<file path="src/rtl/d5m_pkg.sv">
// d5m_pkg: shared types and helpers for the TRDB-D5M sensor stream generator.
//   pattern_e : test-pattern selector encoding (matches the 2-bit pattern port)
//   state_e   : frame-timing FSM states
//   D5M_DATA_W: default pixel width of the sensor data bus
//   cnt_w()   : width needed to hold counts 0..max-1 of the largest argument
package d5m_pkg;

  localparam int D5M_DATA_W = 12;

  typedef enum logic [1:0] {
    PAT_HRAMP   = 2'd0,
    PAT_VRAMP   = 2'd1,
    PAT_CHECKER = 2'd2,
    PAT_COUNT   = 2'd3
  } pattern_e;

  typedef enum logic [2:0] {
    ST_IDLE   = 3'd0,
    ST_VBLANK = 3'd1,
    ST_LEAD   = 3'd2,
    ST_LINE   = 3'd3,
    ST_HBLANK = 3'd4,
    ST_TRAIL  = 3'd5
  } state_e;

  // Bits needed to count 0..max(a,b,c,d)-1; never less than 1.
  function automatic int cnt_w(input int a, input int b, input int c, input int d);
    int m;
    m = a;
    if (b > m) m = b;
    if (c > m) m = c;
    if (d > m) m = d;
    return (m < 2) ? 1 : $clog2(m);
  endfunction

endpackage

</file>
<file path="src/rtl/d5m_pattern_gen.sv">
// d5m_pattern_gen: combinational test-pattern source for the D5M stream generator.
// Ports:
//   x, y         in   current pixel column / line inside the active window
//   frame_count  in   completed-frame counter (offset for the running-count pattern)
//   pattern      in   latched pattern select (pattern_e encoding)
//   pixel        out  DATA_W-bit pixel value, truncated to DATA_W
module d5m_pattern_gen
  import d5m_pkg::*;
#(
  parameter int DATA_W = D5M_DATA_W,
  parameter int WIDTH  = 640,
  parameter int X_W    = 10,
  parameter int Y_W    = 9
) (
  input  logic [X_W-1:0]    x,
  input  logic [Y_W-1:0]    y,
  input  logic [15:0]       frame_count,
  input  logic [1:0]        pattern,
  output logic [DATA_W-1:0] pixel
);

  logic [31:0] lin_idx;

  always_comb begin
    // Linear pixel index offset by frame number; wraps naturally on truncation.
    lin_idx = 32'(frame_count) + 32'(y) * 32'(WIDTH) + 32'(x);
    pixel   = '0;
    case (pattern_e'(pattern))
      PAT_HRAMP:   pixel = DATA_W'(x);
      PAT_VRAMP:   pixel = DATA_W'(y);
      PAT_CHECKER: pixel = (x[0] ^ y[0]) ? '0 : '1;
      PAT_COUNT:   pixel = DATA_W'(lin_idx);
      default:     pixel = '0;
    endcase
  end

endmodule

</file>
<file path="src/rtl/d5m_sensor_stream_gen.sv">
// d5m_sensor_stream_gen: transmit side of the TRDB-D5M pixel interface. Produces
// FRAME_VALID / LINE_VALID / DATA with sensor timing, carrying synthetic patterns.
// Ports:
//   clk          in   single clock, rising edge
//   reset        in   synchronous, active-high; aborts any frame in progress
//   pix_ce       in   pixel tick; timing and sensor outputs advance only when high
//   enable       in   level; starts frames and keeps streaming while high
//   pattern      in   0 h-ramp, 1 v-ramp, 2 checker, 3 running count (sampled per frame)
//   frame_valid  out  sensor FRAME_VALID
//   line_valid   out  sensor LINE_VALID
//   data         out  sensor DATA (0 whenever line_valid is low)
//   frame_done   out  one-clock pulse at the end of every frame
//   frame_count  out  completed frames, wraps at 16 bits
//   busy         out  high whenever the FSM is not idle
module d5m_sensor_stream_gen
  import d5m_pkg::*;
#(
  parameter int DATA_W   = D5M_DATA_W,
  parameter int WIDTH    = 640,
  parameter int HEIGHT   = 480,
  parameter int HBLANK   = 16,
  parameter int VBLANK   = 32,
  parameter int FV_LEAD  = 4,
  parameter int FV_TRAIL = 4
) (
  input  logic              clk,
  input  logic              reset,
  input  logic              pix_ce,
  input  logic              enable,
  input  logic [1:0]        pattern,
  output logic              frame_valid,
  output logic              line_valid,
  output logic [DATA_W-1:0] data,
  output logic              frame_done,
  output logic [15:0]       frame_count,
  output logic              busy
);

  localparam int X_W    = $clog2(WIDTH);
  localparam int Y_W    = $clog2(HEIGHT);
  localparam int TICK_W = cnt_w(VBLANK, HBLANK, FV_LEAD, FV_TRAIL);

  localparam logic [X_W-1:0]    X_LAST    = X_W'(WIDTH - 1);
  localparam logic [Y_W-1:0]    Y_LAST    = Y_W'(HEIGHT - 1);
  localparam logic [TICK_W-1:0] VBL_LOAD  = TICK_W'(VBLANK - 1);
  localparam logic [TICK_W-1:0] HBL_LOAD  = TICK_W'(HBLANK - 1);
  localparam logic [TICK_W-1:0] LEAD_LOAD = TICK_W'(FV_LEAD - 1);
  localparam logic [TICK_W-1:0] TRL_LOAD  = TICK_W'(FV_TRAIL - 1);

  state_e            state_q, state_d;
  logic [TICK_W-1:0] tick_q, tick_d;
  logic [X_W-1:0]    x_q, x_d;
  logic [Y_W-1:0]    y_q, y_d;
  logic [1:0]        pat_q, pat_d;

  logic              emit_fv, emit_lv, frame_end;
  logic [DATA_W-1:0] pixel;

  logic              fv_p1, lv_p1, done_p1;
  logic [DATA_W-1:0] data_p1;
  logic [15:0]       frame_cnt_q;

  d5m_pattern_gen #(
    .DATA_W (DATA_W),
    .WIDTH  (WIDTH),
    .X_W    (X_W),
    .Y_W    (Y_W)
  ) u_pattern_gen (
    .x           (x_q),
    .y           (y_q),
    .frame_count (frame_cnt_q),
    .pattern     (pat_q),
    .pixel       (pixel)
  );

  // The current state describes the sample emitted on this tick; the state
  // register then moves to whatever the next tick must emit.
  always_comb begin
    state_d   = state_q;
    tick_d    = tick_q;
    x_d       = x_q;
    y_d       = y_q;
    pat_d     = pat_q;
    emit_fv   = 1'b0;
    emit_lv   = 1'b0;
    frame_end = 1'b0;
    case (state_q)
      ST_IDLE: begin
        if (enable) begin
          state_d = ST_VBLANK;
          tick_d  = VBL_LOAD;
          pat_d   = pattern;
        end
      end
      ST_VBLANK: begin
        if (tick_q == '0) begin
          state_d = ST_LEAD;
          tick_d  = LEAD_LOAD;
        end else begin
          tick_d = tick_q - TICK_W'(1);
        end
      end
      ST_LEAD: begin
        emit_fv = 1'b1;
        if (tick_q == '0) begin
          state_d = ST_LINE;
          x_d     = '0;
          y_d     = '0;
        end else begin
          tick_d = tick_q - TICK_W'(1);
        end
      end
      ST_LINE: begin
        emit_fv = 1'b1;
        emit_lv = 1'b1;
        if (x_q == X_LAST) begin
          x_d = '0;
          if (y_q == Y_LAST) begin
            state_d = ST_TRAIL;
            tick_d  = TRL_LOAD;
          end else begin
            state_d = ST_HBLANK;
            tick_d  = HBL_LOAD;
          end
        end else begin
          x_d = x_q + X_W'(1);
        end
      end
      ST_HBLANK: begin
        emit_fv = 1'b1;
        if (tick_q == '0) begin
          state_d = ST_LINE;
          x_d     = '0;
          y_d     = y_q + Y_W'(1);
        end else begin
          tick_d = tick_q - TICK_W'(1);
        end
      end
      ST_TRAIL: begin
        emit_fv = 1'b1;
        if (tick_q == '0) begin
          frame_end = 1'b1;
          // enable is only consulted here, so a frame is never cut short.
          if (enable) begin
            state_d = ST_VBLANK;
            tick_d  = VBL_LOAD;
            pat_d   = pattern;
          end else begin
            state_d = ST_IDLE;
          end
        end else begin
          tick_d = tick_q - TICK_W'(1);
        end
      end
      default: state_d = ST_IDLE;
    endcase
  end

  // Output stage p1: registered sensor pins, frozen between pixel ticks.
  always_ff @(posedge clk) begin
    if (reset) begin
      state_q     <= ST_IDLE;
      tick_q      <= '0;
      x_q         <= '0;
      y_q         <= '0;
      pat_q       <= '0;
      fv_p1       <= 1'b0;
      lv_p1       <= 1'b0;
      data_p1     <= '0;
      done_p1     <= 1'b0;
      frame_cnt_q <= '0;
    end else begin
      done_p1 <= 1'b0;
      if (pix_ce) begin
        state_q <= state_d;
        tick_q  <= tick_d;
        x_q     <= x_d;
        y_q     <= y_d;
        pat_q   <= pat_d;
        fv_p1   <= emit_fv;
        lv_p1   <= emit_lv;
        data_p1 <= emit_lv ? pixel : '0;
        if (frame_end) begin
          done_p1     <= 1'b1;
          frame_cnt_q <= frame_cnt_q + 16'd1;
        end
      end
    end
  end

  assign frame_valid = fv_p1;
  assign line_valid  = lv_p1;
  assign data        = data_p1;
  assign frame_done  = done_p1;
  assign frame_count = frame_cnt_q;
  assign busy        = (state_q != ST_IDLE);

endmodule

</file>
<file path="config.mk">
export PLATFORM = asap7
export DESIGN_NAME = d5m_sensor_stream_gen
export DESIGN_NICKNAME = d
export VERILOG_FILES = /design/src/rtl/d5m_pkg.sv /design/src/rtl/d5m_pattern_gen.sv /design/src/rtl/d5m_sensor_stream_gen.sv
export SDC_FILE = /design/constraint.sdc
export NUM_CORES = 1
export LEC_CHECK = 0
export ABC_CLOCK_PERIOD_IN_PS = 840
export BUFFER_PORTS_ARGS = -buffer_cell BUFx2_ASAP7_75t_R
export CAP_MARGIN = 20
export CORE_MARGIN = 1
export CORE_UTILIZATION = 60
export CORNER = TC
export DETAILED_ROUTE_END_ITERATION = 8
export PLACE_DENSITY = 0.82
export RECOVER_POWER = 100
export SYNTH_ARGS = -nofsm -noshare
export SYNTH_HDL_FRONTEND = slang
export SYNTH_SLANG_ARGS = --single-unit
export TNS_END_PERCENT = 50
</file>
<file path="constraint.sdc">
# times in ps, capacitances in fF
create_clock -name clk -period 840 [get_ports clk]
set_input_delay 0 -clock clk [delete_from_list [all_inputs] [get_ports clk]]
set_output_delay 0 -clock clk [all_outputs]
set_load 10 [all_outputs]
</file>
==> results.cfg, run 1 <==
[pwr]
seq_power_share_pct = 46.4
power.total_mw = 0.205
power.net_switching_mw = 0.0683
p_per_area_nw_per_um2 = 2990
ir_worst_vdd_mv = 1.08
p_sw_share_pct = 33.4
power_frac_comb_pct = 25.9
p_leak_nw = 66.6
cellInternalPower_mw = 0.136
clockPowerShare_pct = 27.7

[finish]
drive_above_1_share_pct = 36.2
fillers = 572
n_antenna_cell = 0
syn2layout_area_growth_pct = 6.50
multi_input_area_sq_um = 40.7
layout.nets = 576
final_common_cell = INVx1
final_cell_mix = 70 x INVx1, 60 x DFFHQNx1, 56 x BUFx2
final_area_sq_um = 68.4
ff_latch_area_sq_um = 17.5

[grt]
grt_pass1_vias = 4359
grt_pass1_wl_um = 2070
globalRouteTotalUtil_pct = 10.5
grt_max_degree = 35
overflow = 0

[critical_path]
crit_path_end_kind = flip-flop
cp-startpoint = y_q[0]
cp.required_ps = 892
crit_chain = INVx1, FAx1, OR3x1, MAJx2, MAJx2, OAI21x1, NOR3x1, OR4x1, AOI21x1, BUFx2
critPathMaxStageDelay_ps = 96
worstPathArrival_ps = 519
crit_fanout = 11
crit_top_cell = MAJx2
critPathKind = reg2reg
rr_startpoint = y_q[0]
worst_setup_path_start_kind = flip-flop
reg2reg_to = data[11]
r2r_cells = 10
rrSetupSlack_ps = 373
crit_slowest_cell = DFFHQNx1

[yosys]
ys.warnings.count = 1
synth_top_area_share_pct = 27.3
synthCells = 544
seq_area_frac_synth_pct = 27.3
ys_ff_latch = 60
syn_area_sq_um = 64.2
yosysTopAreaCell = DFFHQNx1
ys_types = 33
synth.area.top_cells = DFFHQNx1 27%, XNOR2x2 6.7%, NAND2x1 5.9%
syn_avg_cell_area_sq_um = 0.118
syn_nets = 556

[clock_tree]
clk_latency_ps = 65
cts_resized = 0
cts_buffer_depth = 2
cts_tree = built
clk_pin_slew_ps = 35
cts_max_level = 3
clockRootBuffer = BUFx2
cts_buffers = 9
cts_sinks = 60

[floorplan]
core_sq_um = 106
start_util_pct = 60.7
dieArea_sq_um = 152
die_h_um = 12.3
chipWidth_um = 12.3
row_count = 38
io_pins = 38

[timing]
setup_viol = 0
rsz0062_at_grt = false
period_share_pct = 55.6
finalHoldViolations = 0
finClkSkew_ps = 6.29
setup_tns_ps = 0
worst_pin_slew_ps = 247
maxSlewViolCount = 0
fin_ws_ps = 373
period_minus_slack_ps = 467
timing.fmax_mhz = 2140
slew_headroom_pct = 22.9

[routing]
drt.antenna.violating_nets = 0
routed_wl_um = 1260
drc = 0
first_pass_iters = 4
drt-initial-drc-count = 130
vias = 4660
via_per_inst = 7.22
wl_per_cell_um = 1.96

[worst_hold_path]
hold_class = in2reg
hold_path_depth = 3
min_from = reset
holdPathEnd = x_q[5]

[placed_design]
place.gp.congestion = 0.625
port_buffers = 37
pre_cts_ws_ps = 387
placed_area_sq_um = 66.2
hpwl_um = 948

[status]
status = finished, final reports clean

[flow_run]
maxCapViolCount = 0
## worst max path at each step
stage / cells past startpoint / endpoint / slack (ps)
2_1_floorplan: 8 / data[11] / 390
3_3_place_gp: 7 / frame_count[15] / 393
3_5_place_dp: 7 / frame_count[15] / 387
4_1_cts: 10 / data[11] / 376
5_1_grt: 10 / data[11] / 357
6_report: 10 / data[11] / 373
## synthesized netlist by cell type (all sizes together)
library cell / number
INV: 70
DFFHQN: 60
NAND2: 43
OR3: 39
BUF: 38
AND2: 30
OA21: 30
AO21: 29
XNOR2: 27
NOR2: 23
AND3: 22
OA211: 21
OAI21: 19
AOI21: 16
OR2: 14
XOR2: 12
OR5: 8
AO32: 7
FA: 6
OAI22: 6
OR4: 6
MAJ: 5
AO221: 3
AO31: 2
AOI211: 2
AND4: 1
AND5: 1
AO22: 1
NAND3: 1
NOR3: 1
OA22: 1
## routing by layer
layer	track usage [%]	wire length, um	vias up
M5	2.93	30	0
M4	2.59	135	35
M2	23.6	454	2492
M3	22.0	640	279
M6	0	0	0
M1	-	-	1854
M7	0	0	-
## power groups by stage
| stage | sequential, mW | combinational (mW) | clock [mW] |
|---|---|---|---|
| 3_5_place_dp | 0.0987 | 0.0516 | 0 |
| 4_1_cts | 0.0949 | 0.0526 | 0.0574 |
| 2_1_floorplan | 0.0935 | 0.0542 | 0 |
| 3_3_place_gp | 0.0986 | 0.0513 | 0 |
| 6_report | 0.0950 | 0.0529 | 0.0567 |
| 5_1_grt | 0.0953 | 0.0553 | 0.0610 |
## cell families after synthesis
group	after synthesis	synth area share [%]
XOR/XNOR	39	9.74
flip-flops	60	27.3
buffers and inverters	108	9.33
AND/OR/NAND/NOR	189	26.8
adder cells (fa/ha/maj)	11	2.93
AO/OA/AOI/OAI	137	23.9
## per-stage QoR
step	hold WS, ps	instances	util (%)
4_1_cts	3.21	645	64.6
6_report	4.88	645	64.6
2_1_floorplan	9.65	544	-
3_5_place_dp	36.2	619	62.5
5_1_grt	2.41	645	64.6
3_3_place_gp	35.9	619	62.5
## state kept, by name (all words and copies together) (netlist names)
register and flops:
data 12, frame_count 16, frame_done 1, frame_valid 1
line_valid 1, pat_q 2, state_q 3, tick_q 5
x_q 10, y_q 9
## layout make-up
class                      instances  area share, %
clock buffer                      12           1.60
clock inverter                     4          0.533
inverter                          70           4.48
multi-input combinational        376           59.5
sequential                        60           25.6
tap                               76           3.24
timing repair buffer              47           5.01
## worst max-delay path: cells and delay by family (launching register included)
family	cells	cell delay, ps
AO/OA/AOI/OAI	2	29
flip-flops	1	96
adder cells (fa/ha/maj)	3	160
buffers and inverters	2	62
AND/OR/NAND/NOR	3	105
## repair_timing
| item | in CTS | in global routing |
|---|---|---|
| endpoints found under the hold margin | 25 | 0 |
| setup buffers | 0 | 0 |
| hold buffers | 10 | 0 |
Power figures use the tool's default switching activity.
==> run 2: changes to the inputs <==
ABC_CLOCK_PERIOD_IN_PS = 430   (was 840)
clock period = 430 ps   (was 840 ps; I/O delays follow)
==> results.cfg, run 2 (synthesis gave the netlist of run 1 again) <==
[status]
status = finished, final reports clean

[critical_path]
cp.required_ps = 479
critPathKind = reg2reg
crit_fanout = 8
worst_setup_path_start_kind = flip-flop
crit_top_cell = OR5x1
r2r_cells = 7
crit_chain = AND5x1, NAND2x1, OR5x1, OR5x1, OR5x1, OR4x1, NAND2x1
worstPathArrival_ps = 459
critPathMaxStageDelay_ps = 68
crit_slowest_cell = AND5x1
crit_path_end_kind = flip-flop

[finish]
final_area_sq_um = 70.0
n_antenna_cell = 0
syn2layout_area_growth_pct = 9.06
fin_util_pct = 66.2
drive_above_1_share_pct = 38.6
largest_reg_flops = 16
final_common_cell = INVx1
final_cell_mix = 70 x INVx1, 68 x BUFx2, 60 x DFFHQNx1
layout.nets = 604
fin_cells = 669

[placed_design]
hpwl_um = 955
place.gp.congestion = 0.591
dp_cells = 645
placed_area_sq_um = 68.5
port_buffers = 37

[routing]
drc = 0
wl_per_cell_um = 1.84
drt-initial-drc-count = 91
vias = 4780
first_pass_iters = 3
via_per_inst = 7.14
drt.antenna.violating_nets = 0
routed_wl_um = 1230

[clock_tree]
cts_tree = built
clk_pin_slew_ps = 27
cts_sinks = 60
clockRootBuffer = BUFx2
cts_buffer_depth = 2
clk_latency_ps = 62
cts_max_level = 3
cts_buffers = 9

[floorplan]
start_util_pct = 60.7
dieArea_sq_um = 152
die_h_um = 12.3
io_pins = 38
core_sq_um = 106
chipWidth_um = 12.3
row_count = 38

[grt]
grt_max_degree = 24
use_m4_pct = 2.35
m3_usage_pct = 20.8
overflow = 0
grt_pass1_wl_um = 2020
grt_pass1_vias = 4433
globalRouteTotalUtil_pct = 10.2
grt_use_m2_pct = 23.3
busiest_layer = M2

[timing]
setup_viol = 0
period_share_pct = 95.4
finalHoldViolations = 0
timing.fmax_mhz = 2440
worst_pin_slew_ps = 129
maxSlewViolCount = 0
finClkSkew_ps = 4.53
setup_tns_ps = 0
slew_headroom_pct = 59.8
rsz0062_at_grt = false
period_minus_slack_ps = 410

[pwr]
ir_worst_vdd_mv = 2.20
p_leak_nw = 70.3
p_per_area_nw_per_um2 = 5390

[flow_run]
maxCapViolCount = 0

[worst_hold_path]
hold_path_depth = 4
hold_class = in2reg
-- run 2: final cells by class --
| type | instances | area [sq um] |
|---|---|---|
| Clock buffer | 12 | 0.919 |
| Timing Repair Buffer | 75 | 5.79 |
| Inverter | 70 | 3.06 |
| Tap cell | 76 | 2.22 |
| Fill cell | 563 | 35.8 |
| Multi-Input combinational cell | 376 | 40.5 |
| Sequential cell | 60 | 17.5 |
-- run 2: worst max-delay path: cells and delay by family (launching register included) --
family,cells,cell delay [ps]
DFF,1,58
and+or+nand+nor,7,336
-- run 2: power by group --
group          internal, mW  total [mW]  switching (mW)
registers             0.172       0.175         0.00295
logic                0.0543       0.119          0.0648
clock network        0.0297      0.0838          0.0541
total                 0.256       0.378           0.122
-- run 2: through the flow --
| step | worst slack (ps) | total power [mW] | hold slack (ps) |
|---|---|---|---|
| after floorplan | 14.2 | 0.289 | 9.65 |
| after global placement | 10.7 | 0.299 | 35.9 |
| after detailed placement | 3.49 | 0.300 | 36.3 |
| after CTS | 1.14 | 0.379 | 5.94 |
| after global routing | 5.59 | 0.389 | 4.54 |
| final | 19.7 | 0.378 | 8.26 |
-- run 2: path summary, 6_finish.rpt --
path / from / to / slack, ps
max reg2reg: tick_q[3] / frame_count[15] / 20
max: tick_q[3] / frame_count[15] / 20
min: reset / data[11] / 8
min reg2reg: data[9] / data[9] / 64
-- run 2: per-layer routing --
| metal | wire [um] | vias up | share of wire, % |
|---|---|---|---|
| M1 | - | 1908 | - |
| M5 | 37 | 0 | 3.0 |
| M4 | 133 | 29 | 11 |
| M3 | 608 | 289 | 49 |
| M6 | 0 | 0 | 0 |
| M7 | 0 | - | 0 |
| M2 | 453 | 2554 | 37 |
-- run 2: repair_timing --
action | 4_1_cts | 5_1_grt
gates resized for setup | 0 | 0
setup buffers | 0 | 2
pin swaps | 1 | 1
setup endpoints to repair | 1 | 2
hold buffers | 10 | 0
hold endpoints to repair | 18 | 0
==> run 3: changes to the inputs <==
SETUP_SLACK_MARGIN = 40.0   (was not set)
SLEW_MARGIN = 20   (was not set)
==> results.cfg, run 3 (synthesis gave the netlist of run 1 again) <==
[timing]
slew_headroom_pct = 66.9
worst_pin_slew_ps = 106
period_minus_slack_ps = 401
rsz0062_at_grt = true
timing.fmax_mhz = 2490
setup_viol = 0
setup_tns_ps = 0
finClkSkew_ps = 5.72
timing.hold.ws_ps = 4.38
period_share_pct = 93.3
maxSlewViolCount = 0
finalHoldViolations = 0

[clock_tree]
cts_buffers = 9
clk_pin_slew_ps = 30
cts_tree = built
clk_latency_ps = 64
cts_sinks = 60
cts_buffer_depth = 2
clockRootBuffer = BUFx2
cts_max_level = 3

[pwr]
p_per_area_nw_per_um2 = 5540
cellInternalPower_mw = 0.268
clockPowerShare_pct = 25.6
p_leak_nw = 72.8
power_frac_comb_pct = 30.1
ir_worst_vdd_mv = 2.36
seq_power_share_pct = 44.3
power.net_switching_mw = 0.126
p_sw_share_pct = 32.0

[placed_design]
place.gp.congestion = 0.596
port_buffers = 37
hpwl_um = 955

[finish]
layout.nets = 613
n_antenna_cell = 0
largest_reg_flops = 16
final_cell_mix = 69 x INVx1, 67 x BUFx2, 59 x DFFHQNx1
ff_latch_area_sq_um = 17.5
multi_input_area_sq_um = 40.6
syn2layout_area_growth_pct = 10.9
fillers = 566
final_common_cell = INVx1
drive_above_1_share_pct = 40.4

[routing]
vias = 4880
drc = 0
drt-initial-drc-count = 119
m2Wirelength_um = 465
wl_per_cell_um = 1.87
routed_wl_um = 1270
via_per_inst = 7.18
dr_wl_m4_um = 132
drt.antenna.violating_nets = 0
first_pass_iters = 4
m3WireLength_um = 644

[critical_path]
critPathMaxStageDelay_ps = 68
cp.required_ps = 480
crit_top_cell = OR5x1
worstPathArrival_ps = 451
r2r_cells = 7
crit_chain = AND5x1, NAND2x1, OR5x1, OR5x1, OR5x1, OR4x1, NAND2x1
worst_setup_path_start_kind = flip-flop
critPathKind = reg2reg
crit_fanout = 8
endpoint = frame_count[15]
cp-startpoint = tick_q[2]
reg2reg_to = frame_count[15]
rrSetupSlack_ps = 29
crit_slowest_cell = AND5x1
rr_startpoint = tick_q[2]
crit_path_end_kind = flip-flop

[floorplan]
dieArea_sq_um = 152
die_h_um = 12.3
chipWidth_um = 12.3
io_pins = 38
core_sq_um = 106
row_count = 38
start_util_pct = 60.7

[status]
status = finished, final reports clean

[grt]
grt_pass1_vias = 4482
grt_max_degree = 34
overflow = 0
grt_pass1_wl_um = 2110
globalRouteTotalUtil_pct = 10.6

[flow_run]
maxCapViolCount = 0

[worst_hold_path]
hold_class = in2reg
hold_path_depth = 5
[run 3: cell count changes in the layout (fill, tap and decap cells not counted), sizes merged]
cell	delta
BUF	+10
INV	+1
[run 3: cell type report]
cell class	count	share of cell area, %
multi-input combinational	376	57.1
sequential	60	24.6
clock buffer	13	1.64
tap	76	3.11
inverter	70	4.32
timing repair buffer	84	9.16
clock inverter	1	0.102
[run 3: worst min-delay path by stage]
stage,startpoint,endpoint,slack [ps]
2_1_floorplan,reset,frame_count[15],10
3_3_place_gp,pattern[0],pat_q[0],36
3_5_place_dp,pattern[1],pat_q[1],36
4_1_cts,enable,tick_q[0],0.9
5_1_grt,enable,tick_q[0],1
6_report,enable,tick_q[0],4
[run 3: stage by stage]
step	utilization (%)	total power, mW	cell area, sq um	instances	setup slack [ps]
floorplan	-	0.289	64.3	544	28.2
global placement	64.8	0.299	68.5	645	14.1
detailed placement	64.8	0.300	68.5	645	2.99
CTS	67.1	0.396	71.0	675	35.6
global route	67.2	0.407	71.2	680	22.5
finish	67.2	0.394	71.2	680	28.8
[run 3: worst max-delay path: cells and delay by family, from the launching register on]
family,cells,cell delay [ps]
simple gates,7,324
flops,1,61
[run 3: power groups by stage]
| stage | logic [mW] | registers, mW | clock network (mW) |
|---|---|---|---|
| floorplan | 0.106 | 0.183 | 0 |
| global placement | 0.116 | 0.183 | 0 |
| detailed placement | 0.117 | 0.183 | 0 |
| CTS | 0.119 | 0.175 | 0.101 |
| global route | 0.124 | 0.175 | 0.108 |
| finish | 0.119 | 0.175 | 0.101 |
[run 3: repair_timing]
| item | 4_1_cts | 5_1_grt |
|---|---|---|
| hold endpoints to repair | 21 | 0 |
| hold buffers | 9 | 0 |
| endpoints found under the setup margin | 5 | 2 |
| resized for setup | 0 | 3 |
| pin swaps | 5 | 5 |
| setup buffers | 7 | 5 |
[run 3: routing by layer]
metal  vias up  global-route usage (%)  part of all wire (%)
M7           -                       0                     0
M6           0                       0                     0
M5           0                    2.71                   2.2
M4          34                    2.86                    10
M3         280                    21.8                    51
M2        2640                    24.4                    37
M1        1926                       -                     -
